### config.mk
export PLATFORM = ihp-sg13g2
export DESIGN_NAME = channel_fifo
export DESIGN_NICKNAME = d
export VERILOG_FILES = /design/src/rtl/channel_fifo.sv
export SDC_FILE = /design/constraint.sdc
export NUM_CORES = 1
export LEC_CHECK = 0
export BUFFER_PORTS_ARGS = -buffer_cell sg13g2_buf_4
export CAP_MARGIN = 0
export CORE_ASPECT_RATIO = 2
export CORE_MARGIN = 24
export CORE_UTILIZATION = 35
export DETAILED_ROUTE_END_ITERATION = 10
export PLACE_DENSITY = 0.49
export SYNTH_ARGS = -nofsm -noshare
export SYNTH_HDL_FRONTEND = slang
export SYNTH_SLANG_ARGS = --single-unit
### constraint.sdc
create_clock -name clk -period 2.3 [get_ports clk]
set_clock_uncertainty 0.05 [all_clocks]
set_input_delay 0.46 -clock clk [delete_from_list [all_inputs] [get_ports clk]]
set_output_delay 0.46 -clock clk [all_outputs]
set_load 0.05 [all_outputs]
### src/rtl/channel_fifo.sv
// Packet-commit FIFO: bytes are written speculatively and only become visible to
// the read side once the in-flight packet is committed; a flush rolls it back.
module channel_fifo #(
    parameter int DATA_WIDTH = 8,
    parameter int ADDR_WIDTH = 4
) (
    input  logic                  clk,
    input  logic                  rst,
    input  logic                  fifo_push,
    input  logic                  fifo_flush,
    input  logic                  fifo_wr_ptr_upd,
    input  logic [DATA_WIDTH-1:0] fifo_data_in,
    output logic                  fifo_full,
    input  logic                  rd_en,
    output logic [DATA_WIDTH-1:0] rd_data,
    output logic                  rd_valid,
    output logic                  empty,
    output logic [ADDR_WIDTH:0]   used,
    output logic                  ovf
);

    localparam int DEPTH = 1 << ADDR_WIDTH;
    localparam logic [ADDR_WIDTH:0] FULL_CNT = {1'b1, {ADDR_WIDTH{1'b0}}};

    logic [DATA_WIDTH-1:0] mem_q [DEPTH];

    logic [ADDR_WIDTH:0]   wr_ptr_q, wr_ptr_d;
    logic [ADDR_WIDTH:0]   cm_ptr_q, cm_ptr_d;
    logic [ADDR_WIDTH:0]   rd_ptr_q, rd_ptr_d;
    logic [ADDR_WIDTH:0]   wr_post;
    logic [DATA_WIDTH-1:0] rd_data_q, rd_data_d;
    logic                  rd_valid_q, rd_valid_d;
    logic                  ovf_q, ovf_d;
    logic                  push_ok;
    logic                  pop;

    // Full counts uncommitted bytes; empty only sees committed ones.
    assign fifo_full = (wr_ptr_q - rd_ptr_q) == FULL_CNT;
    assign empty     = (rd_ptr_q == cm_ptr_q);
    assign used      = cm_ptr_q - rd_ptr_q;

    assign push_ok = fifo_push && !fifo_full && !fifo_flush;
    assign pop     = rd_en && !empty;
    assign wr_post = wr_ptr_q + {{ADDR_WIDTH{1'b0}}, push_ok};

    always_comb begin
        wr_ptr_d   = wr_post;
        cm_ptr_d   = cm_ptr_q;
        rd_ptr_d   = rd_ptr_q;
        rd_data_d  = rd_data_q;
        rd_valid_d = pop;
        ovf_d      = fifo_push && fifo_full && !fifo_flush;
        if (fifo_flush) begin
            wr_ptr_d = cm_ptr_q;
        end else if (fifo_wr_ptr_upd) begin
            cm_ptr_d = wr_post;
        end
        if (pop) begin
            rd_data_d = mem_q[rd_ptr_q[ADDR_WIDTH-1:0]];
            rd_ptr_d  = rd_ptr_q + {{ADDR_WIDTH{1'b0}}, 1'b1};
        end
    end

    always_ff @(posedge clk) begin
        if (push_ok) begin
            mem_q[wr_ptr_q[ADDR_WIDTH-1:0]] <= fifo_data_in;
        end
    end

    always_ff @(posedge clk or posedge rst) begin
        if (rst) begin
            wr_ptr_q   <= '0;
            cm_ptr_q   <= '0;
            rd_ptr_q   <= '0;
            rd_data_q  <= '0;
            rd_valid_q <= 1'b0;
            ovf_q      <= 1'b0;
        end else begin
            wr_ptr_q   <= wr_ptr_d;
            cm_ptr_q   <= cm_ptr_d;
            rd_ptr_q   <= rd_ptr_d;
            rd_data_q  <= rd_data_d;
            rd_valid_q <= rd_valid_d;
            ovf_q      <= ovf_d;
        end
    end

    assign rd_data  = rd_data_q;
    assign rd_valid = rd_valid_q;
    assign ovf      = ovf_q;

endmodule

### ihp-sg13g2_excerpts/config.mk
# Some lines of ihp-sg13g2/config.mk
# A value set with ?= is a default, which the design's own settings replace.
export DONT_USE_CELLS += \
sg13g2_lgcp_1 \
sg13g2_sighold \
sg13g2_slgcp_1 \
sg13g2_dfrbp_2
export MIN_ROUTING_LAYER    ?= Metal2
export MAX_ROUTING_LAYER    ?= Metal5
### ihp-sg13g2_excerpts/tech.lef
# Some lines of ihp-sg13g2/lef/sg13g2_tech.lef
LAYER Metal2
  TYPE ROUTING ;
  DIRECTION VERTICAL ;
  PITCH 0.48 ;
  WIDTH 0.20 ;
END Metal2
LAYER Metal3
  TYPE ROUTING ;
  DIRECTION HORIZONTAL ;
  PITCH 0.42 ;
  WIDTH 0.20 ;
END Metal3
LAYER Metal4
  TYPE ROUTING ;
  DIRECTION VERTICAL ;
  PITCH 0.48 ;
  WIDTH 0.20 ;
END Metal4
LAYER Metal5
  TYPE ROUTING ;
  DIRECTION HORIZONTAL ;
  PITCH 0.42 ;
  WIDTH 0.20 ;
END Metal5
# Some lines of ihp-sg13g2/lef/sg13g2_stdcell.lef
SITE CoreSite
  CLASS CORE ;
  SIZE 0.48 BY 3.78 ;
END CoreSite
### ihp-sg13g2_excerpts/setRC.tcl
# Some lines of ihp-sg13g2/setRC.tcl
# kohm/um and pF/um, for estimates until the routed wires are extracted.
set_layer_rc -layer Metal2 -resistance 2.53519E-03 -capacitance 1.69121E-04
set_layer_rc -layer Metal3 -resistance 1.54329E-03 -capacitance 1.82832E-04
set_layer_rc -layer Metal4 -resistance 6.31424E-04 -capacitance 1.66454E-04
set_layer_rc -layer Metal5 -resistance 6.84051E-04 -capacitance 8.57431E-05
set_wire_rc -signal -resistance 2.07259E-03 -capacitance 1.73072E-04
set_wire_rc -clock -resistance 2.48603E-03 -capacitance 1.44812E-04
### ihp-sg13g2_excerpts/cells.lib
/* An excerpt, not the whole library; the values are those that the flow read. Cells: for some kinds
   of gate, the type with the most instances after synthesis (run 1). It also covers part of the
   worst setup path after layout (run 1). Delay tables are given for some arcs of that path. Where
   several tables fit an arc's edges, the slowest sets its delay; tables that set no delay on this
   path are left out. Everything else is left out. */
/* ihp-sg13g2/lib/sg13g2_stdcell_typ_1p20V_25C.lib */
library (sg13g2_stdcell_typ_1p20V_25C) {
  delay_model : table_lookup;
  capacitive_load_unit (1,pf);
  leakage_power_unit : "1pW";
  time_unit : "1ns";
  voltage_unit : "1V";
  nom_temperature : 25;
  nom_voltage : 1.2;
  operating_conditions (sg13g2_stdcell_typ_1p20V_25C) {
    process : 1;
    temperature : 25;
    voltage : 1.2;
  }
  lu_table_template (TIMING_DELAY_7x7ds1) {
    variable_1 : input_net_transition;
    variable_2 : total_output_net_capacitance;
  }
  cell (sg13g2_buf_1) {
    area : 7.2576;
    cell_leakage_power : 110.317;
    pin (X) {
      direction : "output";
      function : "A";
    }
    pin (A) {
      direction : "input";
      capacitance : 0.00226339;
      rise_capacitance : 0.00229273;
      fall_capacitance : 0.00223405;
    }
  }
  cell (sg13g2_dfrbpq_1) {
    area : 48.9888;
    cell_leakage_power : 510.516;
    pin (Q) {
      direction : "output";
      function : "IQ";
      timing () {
        related_pin : "CLK";
        timing_sense : non_unate;
        timing_type : rising_edge;
        cell_rise (TIMING_DELAY_7x7ds1) {
          index_1 ("0.0186, 0.0966, 0.174, 0.3294, 0.6408, 1.263, 2.5074");
          index_2 ("0.001, 0.0234, 0.039, 0.0648, 0.108, 0.18, 0.3");
          values ( \
            "0.156312, 0.221556, 0.264872, 0.336742, 0.456284, 0.655461, 0.98727", \
            "0.193883, 0.259702, 0.303134, 0.374646, 0.494267, 0.693571, 1.02603", \
            "0.219552, 0.28525, 0.328671, 0.400172, 0.519756, 0.718981, 1.05283", \
            "0.258003, 0.323679, 0.367198, 0.438686, 0.558207, 0.75734, 1.0894", \
            "0.313349, 0.378983, 0.422406, 0.494019, 0.613563, 0.812697, 1.14462", \
            "0.389671, 0.455303, 0.498808, 0.570266, 0.689911, 0.889149, 1.22102", \
            "0.492522, 0.55849, 0.601935, 0.673454, 0.793027, 0.992345, 1.32417" \
          );
        }
      }
    }
    pin (CLK) {
      direction : "input";
      capacitance : 0.00276968;
      rise_capacitance : 0.00296935;
      fall_capacitance : 0.00253673;
    }
    pin (D) {
      direction : "input";
      capacitance : 0.00141962;
      rise_capacitance : 0.00140953;
      fall_capacitance : 0.00142972;
    }
    pin (RESET_B) {
      direction : "input";
      capacitance : 0.00508666;
      rise_capacitance : 0.00509659;
      fall_capacitance : 0.00507838;
    }
    ff (IQ,IQN) {
      clear : "RESET_B'";
      clocked_on : "CLK";
      next_state : "D";
    }
  }
  cell (sg13g2_mux2_1) {
    area : 18.144;
    cell_leakage_power : 246.339;
    pin (X) {
      direction : "output";
      function : "(!S*A0)+(S*A1)";
    }
    pin (A0) {
      direction : "input";
      capacitance : 0.00278055;
      rise_capacitance : 0.00282301;
      fall_capacitance : 0.00273808;
    }
    pin (A1) {
      direction : "input";
      capacitance : 0.00288461;
      rise_capacitance : 0.0029269;
      fall_capacitance : 0.00284232;
    }
    pin (S) {
      direction : "input";
      capacitance : 0.00505031;
      rise_capacitance : 0.00509659;
      fall_capacitance : 0.00500403;
    }
  }
  cell (sg13g2_nor2_1) {
    area : 7.2576;
    cell_leakage_power : 82.9235;
    pin (Y) {
      direction : "output";
      function : "!(A+B)";
    }
    pin (A) {
      direction : "input";
      capacitance : 0.00304068;
      rise_capacitance : 0.00301218;
      fall_capacitance : 0.00306918;
    }
    pin (B) {
      direction : "input";
      capacitance : 0.00291906;
      rise_capacitance : 0.00299277;
      fall_capacitance : 0.00284534;
    }
  }
  cell (sg13g2_o21ai_1) {
    area : 9.072;
    pin (Y) {
      direction : "output";
      function : "!((A1+A2)*B1)";
      timing () {
        related_pin : "B1";
        timing_sense : negative_unate;
        timing_type : combinational;
        when : "(!A1 * A2)";
        cell_fall (TIMING_DELAY_7x7ds1) {
          index_1 ("0.0186, 0.0966, 0.174, 0.3294, 0.6408, 1.263, 2.5074");
          index_2 ("0.001, 0.0234, 0.039, 0.0648, 0.108, 0.18, 0.3");
          values ( \
            "0.0305325, 0.125421, 0.189685, 0.295857, 0.473533, 0.769475, 1.2627", \
            "0.0513187, 0.164905, 0.230136, 0.336448, 0.514298, 0.81075, 1.30396", \
            "0.0623565, 0.198658, 0.268314, 0.376429, 0.554242, 0.850408, 1.34397", \
            "0.0764785, 0.250706, 0.332275, 0.450627, 0.633447, 0.929889, 1.42266", \
            "0.0946925, 0.325776, 0.429484, 0.57201, 0.778373, 1.08925, 1.58432", \
            "0.116567, 0.429012, 0.565673, 0.750947, 1.00547, 1.36629, 1.89842", \
            "0.139551, 0.558188, 0.747135, 0.995308, 1.33004, 1.78661, 2.42144" \
          );
        }
      }
    }
    pin (A1) {
      direction : "input";
      capacitance : 0.00337155;
      rise_capacitance : 0.00346418;
      fall_capacitance : 0.00327892;
    }
    pin (A2) {
      direction : "input";
      capacitance : 0.0033406;
      rise_capacitance : 0.00352754;
      fall_capacitance : 0.00315366;
    }
    pin (B1) {
      direction : "input";
      capacitance : 0.00320963;
      rise_capacitance : 0.00329962;
      fall_capacitance : 0.00311964;
    }
  }
  cell (sg13g2_xnor2_1) {
    area : 14.5152;
    cell_leakage_power : 194.767;
    pin (Y) {
      direction : "output";
      function : "!(A^B)";
      timing () {
        related_pin : "B";
        timing_sense : positive_unate;
        timing_type : combinational;
        when : "A";
        cell_rise (TIMING_DELAY_7x7ds1) {
          index_1 ("0.0186, 0.0966, 0.174, 0.3294, 0.6408, 1.263, 2.5074");
          index_2 ("0.001, 0.0234, 0.039, 0.0648, 0.108, 0.18, 0.3");
          values ( \
            "0.0680719, 0.134896, 0.177704, 0.248856, 0.36832, 0.567506, 0.899342", \
            "0.100331, 0.168662, 0.211868, 0.283028, 0.402285, 0.601294, 0.933372", \
            "0.121679, 0.190904, 0.234317, 0.305513, 0.424818, 0.623668, 0.955764", \
            "0.151833, 0.223555, 0.266759, 0.337825, 0.457747, 0.656362, 0.988317", \
            "0.193827, 0.272249, 0.315637, 0.386263, 0.505466, 0.704191, 1.03646", \
            "0.248798, 0.339586, 0.384086, 0.45566, 0.573466, 0.77121, 1.1025", \
            "0.320612, 0.432492, 0.480335, 0.552726, 0.672576, 0.87284, 1.20327" \
          );
        }
      }
    }
    pin (A) {
      direction : "input";
      capacitance : 0.00562179;
      rise_capacitance : 0.00565498;
      fall_capacitance : 0.0055886;
    }
    pin (B) {
      direction : "input";
      capacitance : 0.00508831;
      rise_capacitance : 0.00510961;
      fall_capacitance : 0.00506701;
    }
  }
}
* The excerpt's cells in the synthesized netlist (run 1) *
instances and area
  cell                           number  area (µm²)
  dfrbpq_1                       153     7495.3
  mux2_1                         152     2757.9
  nor2_1                         36      261.3
  buf_1                          33      239.5
  xnor2_1                        17      246.8
  o21ai_1                        16      145.2
  types not in the excerpt (26)  162     2358.3
  all cells                      569     13504.2

* Slew, load and delay along the final worst setup path (run 1) *
Loads are pin plus wire capacitance. Wire resistance can move a delay away from a plain table lookup.

launch
  path type = reg2out
  clock arrival at the launching flip-flop = 0.3694 ns

arcs
  cell      arc       transitions   input wire delay (ns)  input transition (ns)  fanout  load (pF)  arc delay (ns)  arrival at the output (ns)
  dfrbpq_1  CLK -> Q  rise -> rise  0.0000                 0.0243                 4       0.0269     0.2337          0.6031
  buf_1     A -> X    rise -> rise  0.0003                 0.1148                 8       0.0798     0.3096          0.9130
  nor2_1    B -> Y    rise -> fall  0.0005                 0.3280                 1       0.0039     0.0864          1.0000
  a22oi_1   B1 -> Y   fall -> rise  0.0000                 0.0671                 1       0.0057     0.1044          1.1044
  o21ai_1   B1 -> Y   rise -> fall  0.0001                 0.0911                 1       0.0061     0.0753          1.1798
  nor2_1    B -> Y    fall -> rise  0.0000                 0.0896                 1       0.0066     0.0921          1.2720
  xnor2_1   B -> Y    rise -> rise  0.0001                 0.0812                 1       0.0047     0.1052          1.3773
  buf_4     A -> X    rise -> rise  0.0000                 0.0900                 1       0.0552     0.1532          1.5305

at the end point
  arrival time = 1.5317 ns
  required time = 1.7900 ns
  setup slack = 0.2583 ns

==> results of run 1 <==
==> cell type report <==
class	instances	area, um^2	share of cell area (%)
clock buffers	49	1500	9.26
tie cells	128	929	5.72
clock inverters	7	38.1	0.235
flip-flops and latches	153	7500	46.1
inverters	9	49.0	0.302
multi-input cells	348	5360	33.0
repair buffers	90	871	5.36
==> routing by layer <==
| metal | vias up | GRT usage (%) | wire [um] |
|---|---|---|---|
| Metal1 | 2467 | - | - |
| Metal2 | 2229 | 16.4 | 15300 |
| Metal3 | 75 | 8.56 | 10600 |
| Metal4 | 0 | 0.136 | 814 |
| Metal5 | - | 0 | 0 |
==> stage by stage <==
stage / power (mW) / area (um^2) / instances / hold WS [ns]
after global routing: 12.6 / 16200 / 784 / 0.192
after floorplan: 8.19 / 14400 / 696 / 0.238
after global placement: 9.09 / 14700 / 728 / 0.253
final: 12.0 / 16200 / 784 / 0.234
after CTS: 12.1 / 16200 / 784 / 0.210
after detailed placement: 9.12 / 14700 / 728 / 0.252
==> worst reg2reg max path: stages (launching register included) <==
cell and delay (ns):
dfrbpq_1 0.25, xnor2_1 0.17, nand3_1 0.12, nor2_1 0.14, buf_1 0.13, nor4_1 0.33
buf_1 0.35, mux2_1 0.23
==> cells by family (layout without fill, tap and decap cells) <==
family	count (synthesis)	after routing	synth area share [%]
xor+xnor	23	23	2.47
flops	153	153	55.5
simple gates	105	105	6.83
other cells	1	128	0.0537
compound gates	44	44	3.18
mux	176	176	27.2
buf+inv	67	155	4.77
==> Yosys cell counts, types with 3 or more instances <==
library cell	number	share of area, %
buf_4	5	0.54
mux4_1	24	6.8
a21oi_1	15	1.0
inv_1	9	0.36
xnor2_1	17	1.8
nor3_1	4	0.27
nand2_1	12	0.64
nor2b_1	6	0.40
nand3_1	8	0.54
mux2_1	152	20
and2_1	4	0.27
xor2_1	6	0.64
o21ai_1	16	1.1
nand2b_1	14	0.94
a22oi_1	10	0.80
buf_8	7	1.2
dfrbpq_1	153	56
nand3b_1	3	0.28
buf_1	33	1.8
nor4_1	6	0.48
nor2_1	36	1.9
nand4_1	3	0.24
buf_2	13	0.87
==> cell usage in the layout, fill, tap and decap left out, drive strengths merged, types with 4 or more instances in the layout <==
master / n
nand2: 12
nor3: 4
a21oi: 15
nand3: 8
tiehi: 128
nor4: 6
nor2: 38
xnor2: 17
xor2: 6
and2: 4
mux2: 152
inv: 16
buf: 139
o21ai: 16
mux4: 24
nor2b: 6
nand2b: 14
dfrbpq: 153
a22oi: 10
==> sequential cells by signal, indices dropped and copies added, names as in the netlist <==
signal    flops
cm_ptr_q      5
rd_valid      1
wr_ptr_q      5
mem_q       128
ovf           1
rd_ptr_q      5
rd_data       8
==> report_power, final <==
part	internal, mW	switching [mW]
clock network	2.07	0.919
logic	1.78	1.58
registers	5.19	0.496
total	9.04	2.99
==> worst min path at each step <==
stage / start / to / slack, ns / cells after the start
after CTS: fifo_data_in[6] / mem_q[5][6] / 0.21 / 2
after global routing: fifo_data_in[6] / mem_q[5][6] / 0.19 / 2
after floorplan: rd_ptr_q[4] / rd_ptr_q[4] / 0.24 / 1
after detailed placement: rd_data[0] / rd_data[0] / 0.25 / 2
after global placement: rd_data[6] / rd_data[6] / 0.25 / 2
final: fifo_data_in[4] / mem_q[9][4] / 0.23 / 2
==> metrics.md, run 1 <==
| Metric | Value |
|---|---|
| I/O pins | 31 |
| RSZ-0062 raised after global routing | no |
| Max-fanout violation count | 1 |
| Static Leak | 1450 nW |
| Crit path DAT | 1.53 ns |
| Crit-path leading delay family | buffers and inverters |
| Achievable Freq | 490 MHz |
| Clk Latency, worst-skew pair | 0.37 ns |
| Critical path depth | 7 |
| Total core area | 37800 um^2 |
| Netlist cell types | 32 |
| Max-slew violation count | 0 |
| Final worst slack | 0.258 ns |
| Crit path cell chain | buf_1 > nor2_1 > a22oi_1 > o21ai_1 > nor2_1 > xnor2_1 > buf_4 |
| Flop-to-flop setup slack | 0.40 ns |
| Count of input and output buffers | 30 |
| Top cell by count, worst path | nor2_1 |
| Clk sinks | 153 |
| YS warnings | 1 |
| Initial antenna violation count | 0 |
| Cell count after synthesis | 569 |
| # setup viols final | 0 |
| Placement-stage worst setup slack | 0.389 ns |
| Crit path required time | 1.79 ns |
| Number of well taps | 0 |
| Synth Register Bits | 153 |
| First-pass DRT Iterations | 4 |
| DIE HEIGHT | 326 um |
| Worst-margin pin slew | 0.505 ns |
| Die X | 187 um |
| Drt wl/cell | 34.0 um |
| CTS max path bufs | 3 |
| Total CTS buffers | 49 |
| WS Path Type | reg2out |
| Vias | 4771 |
| Post_cts resized | 0 |
| Crit path to | used[4] |
| Kind of end point of the critical path | output port |
| Startpoint Class | flip-flop |
| Fin Setup TNS | 0 ns |
| Vias per cell | 6.09 |
| HPWL after detailed placement | 20500 um |
| Layout cell share with drive strength beyond 1 | 10.3% |
| Max_cap viols | 0 |
| CP peak stage delay | 0.31 ns |
| DIE AREA | 60900 um^2 |
| RD Place Congestion | 0.468 |
| # H-tree levels | 5 |
| Seq/Total Area, Yosys | 55.5% |
| Min Tclk post-route | 2.04 ns |
| Final-report hold violation count | 0 |
| Crit-path max FO | 8 |
| Average footprint of a synthesized cell | 23.7 um^2 |
| Layout area overhead | 20.3% |
| Worst setup path start | rd_ptr_q[3] |
| DRC viols | 0 |
| Critical path's slowest cell | buf_1 |
| Clk root buf | buf_8 |
| Crit Reg-Reg Endpoint | mem_q[4][5] |
| Finished Core Util | 43.0% |
| Max_slew headroom | 79.9% |
| Power Dens Cells | 741 nW/um^2 |
| Most used DFF post-synth | dfrbpq_1 |
| Antenna cells | 0 |
| Status | complete, but fails checks |
| Failing checks | fanout limit |
| Row cnt | 72 |
| Largest net degree at the start of global routing | 17 |
| TritonCTS clock tree | built |
| Register clock-pin slew on the reported worst setup and hold paths | 0.03 ns |
| Detail Route Antenna Nets | 0 |
| GRT Total Usage | 6.09% |
| VDD IR max | 0.0102 V |
| Fill count | 2234 |
| Final nets | 793 |
| Post CTS Setup Buffer Count | 0 |
| Reg-to-Reg Start | rd_ptr_q[1] |
| Cell count of the worst reg-to-reg path | 7 |
| Routed wire length | 26600 um |
| Vias in the first global route | 5132 |
| GRT overflow | 0 |
| First-pass GRT wire length | 39700 um |
| Cts hold-fix bufs | 0 |
| Synthesized area | 13500 um^2 |
| Final period utilization | 88.8% |
| Initial core utilization | 35.8% |
| DR iter-0 viols | 185 |
| Hold Crit Class | in2reg |
| CP Buf/Inv Count | 2 |
Note: power is estimated with default switching activity, not from simulation.
==> run 2, diff against run 1 <==
==> constraint.sdc (replaced) <==
create_clock -name clk -period 2.15 [get_ports clk]
set_clock_uncertainty 0.05 [all_clocks]
set_input_delay 0.43 -clock clk [delete_from_list [all_inputs] [get_ports clk]]
set_output_delay 0.43 -clock clk [all_outputs]
set_load 0.05 [all_outputs]
==> metrics.md, run 2 (synthesis results as in run 1) <==
| Metric | Value |
|---|---|
| Commonest non-fill, non-tap cell in the layout | dfrbpq_1 (unchanged) |
| Initial antenna violation count | 0 (unchanged) |
| HPWL after detailed placement | 19300 um (was 20500 um) |
| WS Path Type | reg2reg (was reg2out) |
| DRC viols | 0 (unchanged) |
| Die X | 187 um (unchanged) |
| Detail Route Antenna Nets | 0 (unchanged) |
| DIE AREA | 60900 um^2 (unchanged) |
| Max_slew headroom | 80.2% (was 79.9%) |
| Post_cts resized | 0 (unchanged) |
| DIE HEIGHT | 326 um (unchanged) |
| Power Dens Cells | 790 nW/um^2 (was 741 nW/um^2) |
| Failing checks | fanout limit (unchanged) |
| Clk root buf | buf_8 (unchanged) |
| Flop-to-flop setup slack | 0.27 ns (was 0.40 ns) |
| Max-slew violation count | 0 (unchanged) |
| Crit-path max FO | 8 (unchanged) |
| Total core area | 37800 um^2 (unchanged) |
| P_sw | 3.17 mW (was 2.99 mW) |
| Achievable Freq | 531 MHz |
| First-pass GRT wire length | 38800 um (was 39700 um) |
| Drt wl/cell | 32.3 um (was 34.0 um) |
| Crit path required time | 2.35 ns (was 1.79 ns) |
| Clk sinks | 153 (unchanged) |
| CTS max path bufs | 3 (unchanged) |
| Max-fanout violation count | 1 (unchanged) |
| Crit path DAT | 2.08 ns (was 1.53 ns) |
| Final std cells w/o fill | 785 (was 784) |
| Max_cap viols | 0 (unchanged) |
| Startpoint Class | flip-flop (unchanged) |
| Routed wire length | 25400 um (was 26600 um) |
| Metal4 WL | 554 um (was 814 um) |
| Count of input and output buffers | 30 (unchanged) |
| Hold depth | 2 (unchanged) |
| Fin Setup TNS | 0 ns (unchanged) |
| Cts hold-fix bufs | 0 (unchanged) |
| GRT overflow | 0 (unchanged) |
| HP Start | fifo_data_in[5] (was fifo_data_in[4]) |
| Post CTS Setup Buffer Count | 0 (unchanged) |
| Logic gate share of total power | 27.8% (was 27.9%) |
| Register clock-pin slew on the reported worst setup and hold paths | 0.03 ns (about the same) |
| Worst-margin pin slew | 0.496 ns (was 0.505 ns) |
| Largest net degree at the start of global routing | 17 (unchanged) |
| Metal2 Routed Length | 15000 um (was 15300 um) |
| Flop pwr share | 47.2% (about the same) |
| Most frequent cells in the layout | dfrbpq_1 (153), mux2_1 (152), tiehi (128) (unchanged) |
| VDD IR max | 0.00641 V (was 0.0102 V) |
| # setup viols final | 0 (unchanged) |
| Min Tclk post-route | 1.88 ns |
| Hold Crit Class | in2reg (unchanged) |
| Clock group share of total power | 25.0% (was 24.8%) |
| Static Leak | 1450 nW (about the same) |
| Layout cell share with drive strength beyond 1 | 10.8% (was 10.3%) |
| Antenna cells | 0 (unchanged) |
| TritonCTS clock tree | built (unchanged) |
| Vias in the first global route | 5121 (was 5132) |
| I/O pins | 31 (unchanged) |
| Fill count | 2204 (was 2234) |
| Status | complete, but fails checks (unchanged) |
| Final nets | 794 (was 793) |
| Layout area overhead | 20.4% (was 20.3%) |
| DR iter-0 viols | 208 (was 185) |
| First-pass DRT Iterations | 4 (unchanged) |
| Hold Crit Endpoint | mem_q[5][5] (was mem_q[9][4]) |
| Total CTS buffers | 49 (unchanged) |
| Reg-to-Reg Start | rd_ptr_q[1] (unchanged) |
| Sw Share | 24.7% (was 24.9%) |
| Cell count of the worst reg-to-reg path | 7 (unchanged) |
| # H-tree levels | 5 (unchanged) |
| Kind of end point of the critical path | flip-flop (was output port) |
| Vias | 4714 (was 4771) |
| Number of well taps | 0 (unchanged) |
| Internal power | 9.68 mW (was 9.04 mW) |
| Metal3 WL post-DR | 9840 um (was 10600 um) |
| RSZ-0062 raised after global routing | no (unchanged) |
| Row cnt | 72 (unchanged) |
| Placed cells | 729 (was 728) |
| GRT Total Usage | 5.87% (was 6.09%) |
| Number of flip-flops under the largest register name | 128 (unchanged) |
| Final-report hold violation count | 0 (unchanged) |
| RD Place Congestion | 0.461 (was 0.468) |
| Final period utilization | 87.6% |
| Clk Latency, worst-skew pair | 0.37 ns (about the same) |
| Initial core utilization | 35.8% (unchanged) |
| Vias per cell | 6.01 (was 6.09) |
| Crit Reg-Reg Endpoint | mem_q[4][1] (was mem_q[4][5]) |
[run 2: cell types whose count changed in the layout (fill, tap and decap cells not counted)]
cell,delta
buf_1,-3
buf_2,+4
[run 2: power by group through the flow]
stage / clock network [mW] / logic [mW] / registers (mW)
final: 3.21 / 3.57 / 6.07
after global routing: 3.40 / 3.89 / 6.18
after floorplan: 0 / 2.77 / 5.99
after global placement: 0 / 3.58 / 6.09
after CTS: 3.26 / 3.63 / 6.08
after detailed placement: 0 / 3.60 / 6.11
[run 2: stage by stage]
stage               instance area (um^2)  hold slack [ns]  total power, mW  utilization [%]  worst slack [ns]
finish                             16300            0.201             12.8             43.1             0.267
global route                       16300            0.171             13.5             43.1             0.120
CTS                                16300            0.175             13.0             43.1             0.236
detailed placement                 14700            0.245             9.71             39.0             0.244
global placement                   14700            0.250             9.67             39.0             0.244
floorplan                          14400            0.238             8.76                -             0.469
[run 2: worst max-delay path by stage]
stage,to,cells past startpoint,startpoint
2_1_floorplan,used[4],6,rd_ptr_q[3]
3_3_place_gp,mem_q[6][5],6,fifo_push
3_5_place_dp,mem_q[4][1],6,fifo_push
4_1_cts,mem_q[4][3],7,rd_ptr_q[1]
5_1_grt,mem_q[4][1],7,rd_ptr_q[1]
6_report,mem_q[4][1],7,rd_ptr_q[1]
[run 2: final cells by class]
cell class	instances	area, um^2	share of cell area, %
Tie cell	128	929	5.71
Multi-Input combinational cell	348	5360	33.0
Inverter	9	49.0	0.301
Timing Repair Buffer	91	885	5.45
Sequential cell	153	7500	46.1
Clock inverter	7	38.1	0.234
Clock buffer	49	1500	9.25
[run 2: metal layers]
layer	vias to the layer above	global-route usage [%]	part of all wire (%)
Metal1	2470	-	-
Metal2	2172	16.1	59
Metal3	72	8.05	39
Metal4	0	0.0790	2.2
Metal5	-	0	0
[run 2: worst max-delay path, stage by stage, from the launching register on]
cell and delay (ns):
dfrbpq_1 0.30, xnor2_1 0.13, nand3_1 0.11, nor2_1 0.10, buf_1 0.15, nor4_1 0.37, buf_1 0.31, mux2_1 0.22
==> run 3, diff against run 2 <==
--- a/config.mk
+++ b/config.mk
@@ -7,11 +7,13 @@
 export LEC_CHECK = 0
 export BUFFER_PORTS_ARGS = -buffer_cell sg13g2_buf_4
 export CAP_MARGIN = 0
+export CELL_PAD_IN_SITES_DETAIL_PLACEMENT = 2
+export CELL_PAD_IN_SITES_GLOBAL_PLACEMENT = 2
 export CORE_ASPECT_RATIO = 2
 export CORE_MARGIN = 24
 export CORE_UTILIZATION = 35
 export DETAILED_ROUTE_END_ITERATION = 10
-export PLACE_DENSITY = 0.49
+export PLACE_DENSITY = 0.63
 export SYNTH_ARGS = -nofsm -noshare
 export SYNTH_HDL_FRONTEND = slang
 export SYNTH_SLANG_ARGS = --single-unit
==> metrics.md, run 3 (synthesis results as in run 1) <==
| Metric | Value |
|---|---|
| Clk sinks | 153 (unchanged) |
| Largest net degree at the start of global routing | 17 (unchanged) |
| Finished Core Util | 43.1% (about the same) |
| Max_slew headroom | 82.4% (was 80.2%) |
| GRT Total Usage | 6.29% (was 5.87%) |
| First-pass DRT Iterations | 4 (unchanged) |
| Routed wire length | 27600 um (was 25400 um) |
| CTS max path bufs | 3 (unchanged) |
| Commonest non-fill, non-tap cell in the layout | dfrbpq_1 (unchanged) |
| Register clock-pin slew on the reported worst setup and hold paths | 0.03 ns (about the same) |
| Final-report hold violation count | 0 (unchanged) |
| Placed cells | 726 (was 729) |
| Critical path's slowest cell | dfrbpq_1 (was nor4_1) |
| Number of well taps | 0 (unchanged) |
| Area of placed instances | 14700 um^2 (about the same) |
| DRC viols | 0 (unchanged) |
| GRT overflow | 0 (unchanged) |
| RD Place Congestion | 0.467 (was 0.461) |
| Total CTS buffers | 49 (unchanged) |
| Final Cell Area | 16300 um^2 (about the same) |
| # setup viols final | 0 (unchanged) |
| Max_cap viols | 0 (unchanged) |
| I/O pins | 31 (unchanged) |
| Hold Crit Class | in2reg (unchanged) |
| CP Buf/Inv Count | 2 (unchanged) |
| Final worst slack | 0.212 ns (was 0.267 ns) |
| Power Dens Cells | 795 nW/um^2 (was 790 nW/um^2) |
| Placement-stage worst setup slack | 0.244 ns (about the same) |
| Kind of end point of the critical path | output port (was flip-flop) |
| Clk root buf | buf_8 (unchanged) |
| RSZ-0062 raised after global routing | no (unchanged) |
| Final std cells w/o fill | 785 (unchanged) |
| Crit path DAT | 1.46 ns (was 2.08 ns) |
| Crit-path leading delay family | buffers and inverters (was simple AND/OR/NAND/NOR gates) |
| TritonCTS clock tree | built (unchanged) |
| Worst-margin pin slew | 0.442 ns (was 0.496 ns) |
| Max-fanout violation count | 1 (unchanged) |
| Crit path cell chain | buf_2 > nor2_1 > a22oi_1 > o21ai_1 > nor2_1 > xnor2_1 > buf_4 (was xnor2_1 > nand3_1 > nor2_1 > buf_1 > nor4_1 > buf_1 > mux2_1) |
| Top cell by count, worst path | nor2_1 (was buf_1) |
| Number of flip-flops under the largest register name | 128 (unchanged) |
| DIE HEIGHT | 326 um (unchanged) |
| Layout cell share with drive strength beyond 1 | 12.0% (was 10.8%) |
| WHS | 0.179 ns (was 0.201 ns) |
| Fill count | 2333 (was 2204) |
| Vias | 4745 (was 4714) |
| Drt wl/cell | 35.1 um (was 32.3 um) |
| # H-tree levels | 5 (unchanged) |
| Static Leak | 1430 nW (was 1450 nW) |
| CP peak stage delay | 0.27 ns (was 0.37 ns) |
| Clk Latency, worst-skew pair | 0.38 ns (was 0.37 ns) |
| Final period utilization | 90.2% (was 87.6%) |
| HPWL after detailed placement | 20900 um (was 19300 um) |
| Detail Route Antenna Nets | 0 (unchanged) |
| Final nets | 794 (unchanged) |
| Metal2 Routed Length | 16300 um (was 15000 um) |
| Max-slew violation count | 0 (unchanged) |
| First-pass GRT wire length | 41600 um (was 38800 um) |
| Row cnt | 72 (unchanged) |
| Crit path required time | 1.67 ns (was 2.35 ns) |
| Fin Setup TNS | 0 ns (unchanged) |
| DR iter-0 viols | 154 (was 208) |
| Min Tclk post-route | 1.94 ns (was 1.88 ns) |
| Initial core utilization | 35.8% (unchanged) |
| Layout area overhead | 20.6% (was 20.4%) |
| Startpoint Class | flip-flop (unchanged) |
| Final Power | 12.9 mW (was 12.8 mW) |
| WS Path Type | reg2out (was reg2reg) |
| Cts hold-fix bufs | 0 (unchanged) |
| Initial antenna violation count | 0 (unchanged) |
| Total core area | 37800 um^2 (unchanged) |
| Antenna cells | 0 (unchanged) |
| Most frequent cells in the layout | dfrbpq_1 (153), mux2_1 (152), tiehi (128) (unchanged) |
| Count of input and output buffers | 30 (unchanged) |
| Failing checks | fanout limit (unchanged) |
| Metal3 WL post-DR | 10900 um (was 9840 um) |
| DIE AREA | 60900 um^2 (unchanged) |
| Status | complete, but fails checks (unchanged) |
| Crit-path max FO | 8 (unchanged) |
| Achievable Freq | 516 MHz (was 531 MHz) |
| VDD IR max | 0.00696 V (was 0.00641 V) |
| Vias per cell | 6.04 (was 6.01) |
| Die X | 187 um (unchanged) |
| Metal4 WL | 346 um (was 554 um) |
| Vias in the first global route | 5362 (was 5121) |
==> run 3: changes by cell type in the layout (fill, tap and decap cells not counted) <==
cell and change:
nor2_1 -1, nor2_2 +1, buf_1 -8, buf_2 +7
buf_4 +1
==> run 3: path summary, 6_finish.rpt <==
| kind | start | to | slack [ns] | depth (start not counted) |
|---|---|---|---|---|
| max reg2reg | wr_ptr_q[4] | mem_q[7][7] | 0.49 | 9 |
| max in group asynchronous | rst | wr_ptr_q[1] | 1.20 | 4 |
| min in group asynchronous | rst | rd_ptr_q[0] | 0.34 | 2 |
| max | rd_ptr_q[2] | used[4] | 0.21 | 7 |
| min | fifo_flush | wr_ptr_q[0] | 0.18 | 2 |
| min reg2reg | rd_data[1] | rd_data[1] | 0.26 | 2 |
==> run 3: report_power, final <==
part,switching (mW),internal (mW)
clock network,0.992,2.21
logic,1.72,1.93
registers,0.527,5.55
total,3.24,9.70
==> run 3: repair_timing <==
item	CTS	global route
pin swaps	0	1
setup buffers	0	3
resized for setup	1	2
setup endpoints to repair	1	3
==> run 3: cell type report <==
class                      instances  area, um^2  area share, %
clock buffer                      49        1500           9.24
clock inverter                     7        38.1          0.234
inverter                           9        49.0          0.301
multi-input combinational        348        5360           32.9
sequential                       153        7500           46.0
tie                              128         929           5.71
timing repair buffer              91         905           5.56
==> run 3: layer usage <==
layer	up-vias	part of all wire, %	global-route usage [%]
Metal1	2463	-	-
Metal2	2237	59	16.7
Metal3	45	40	9.09
Metal4	0	1.3	0.0790
Metal5	-	0	0
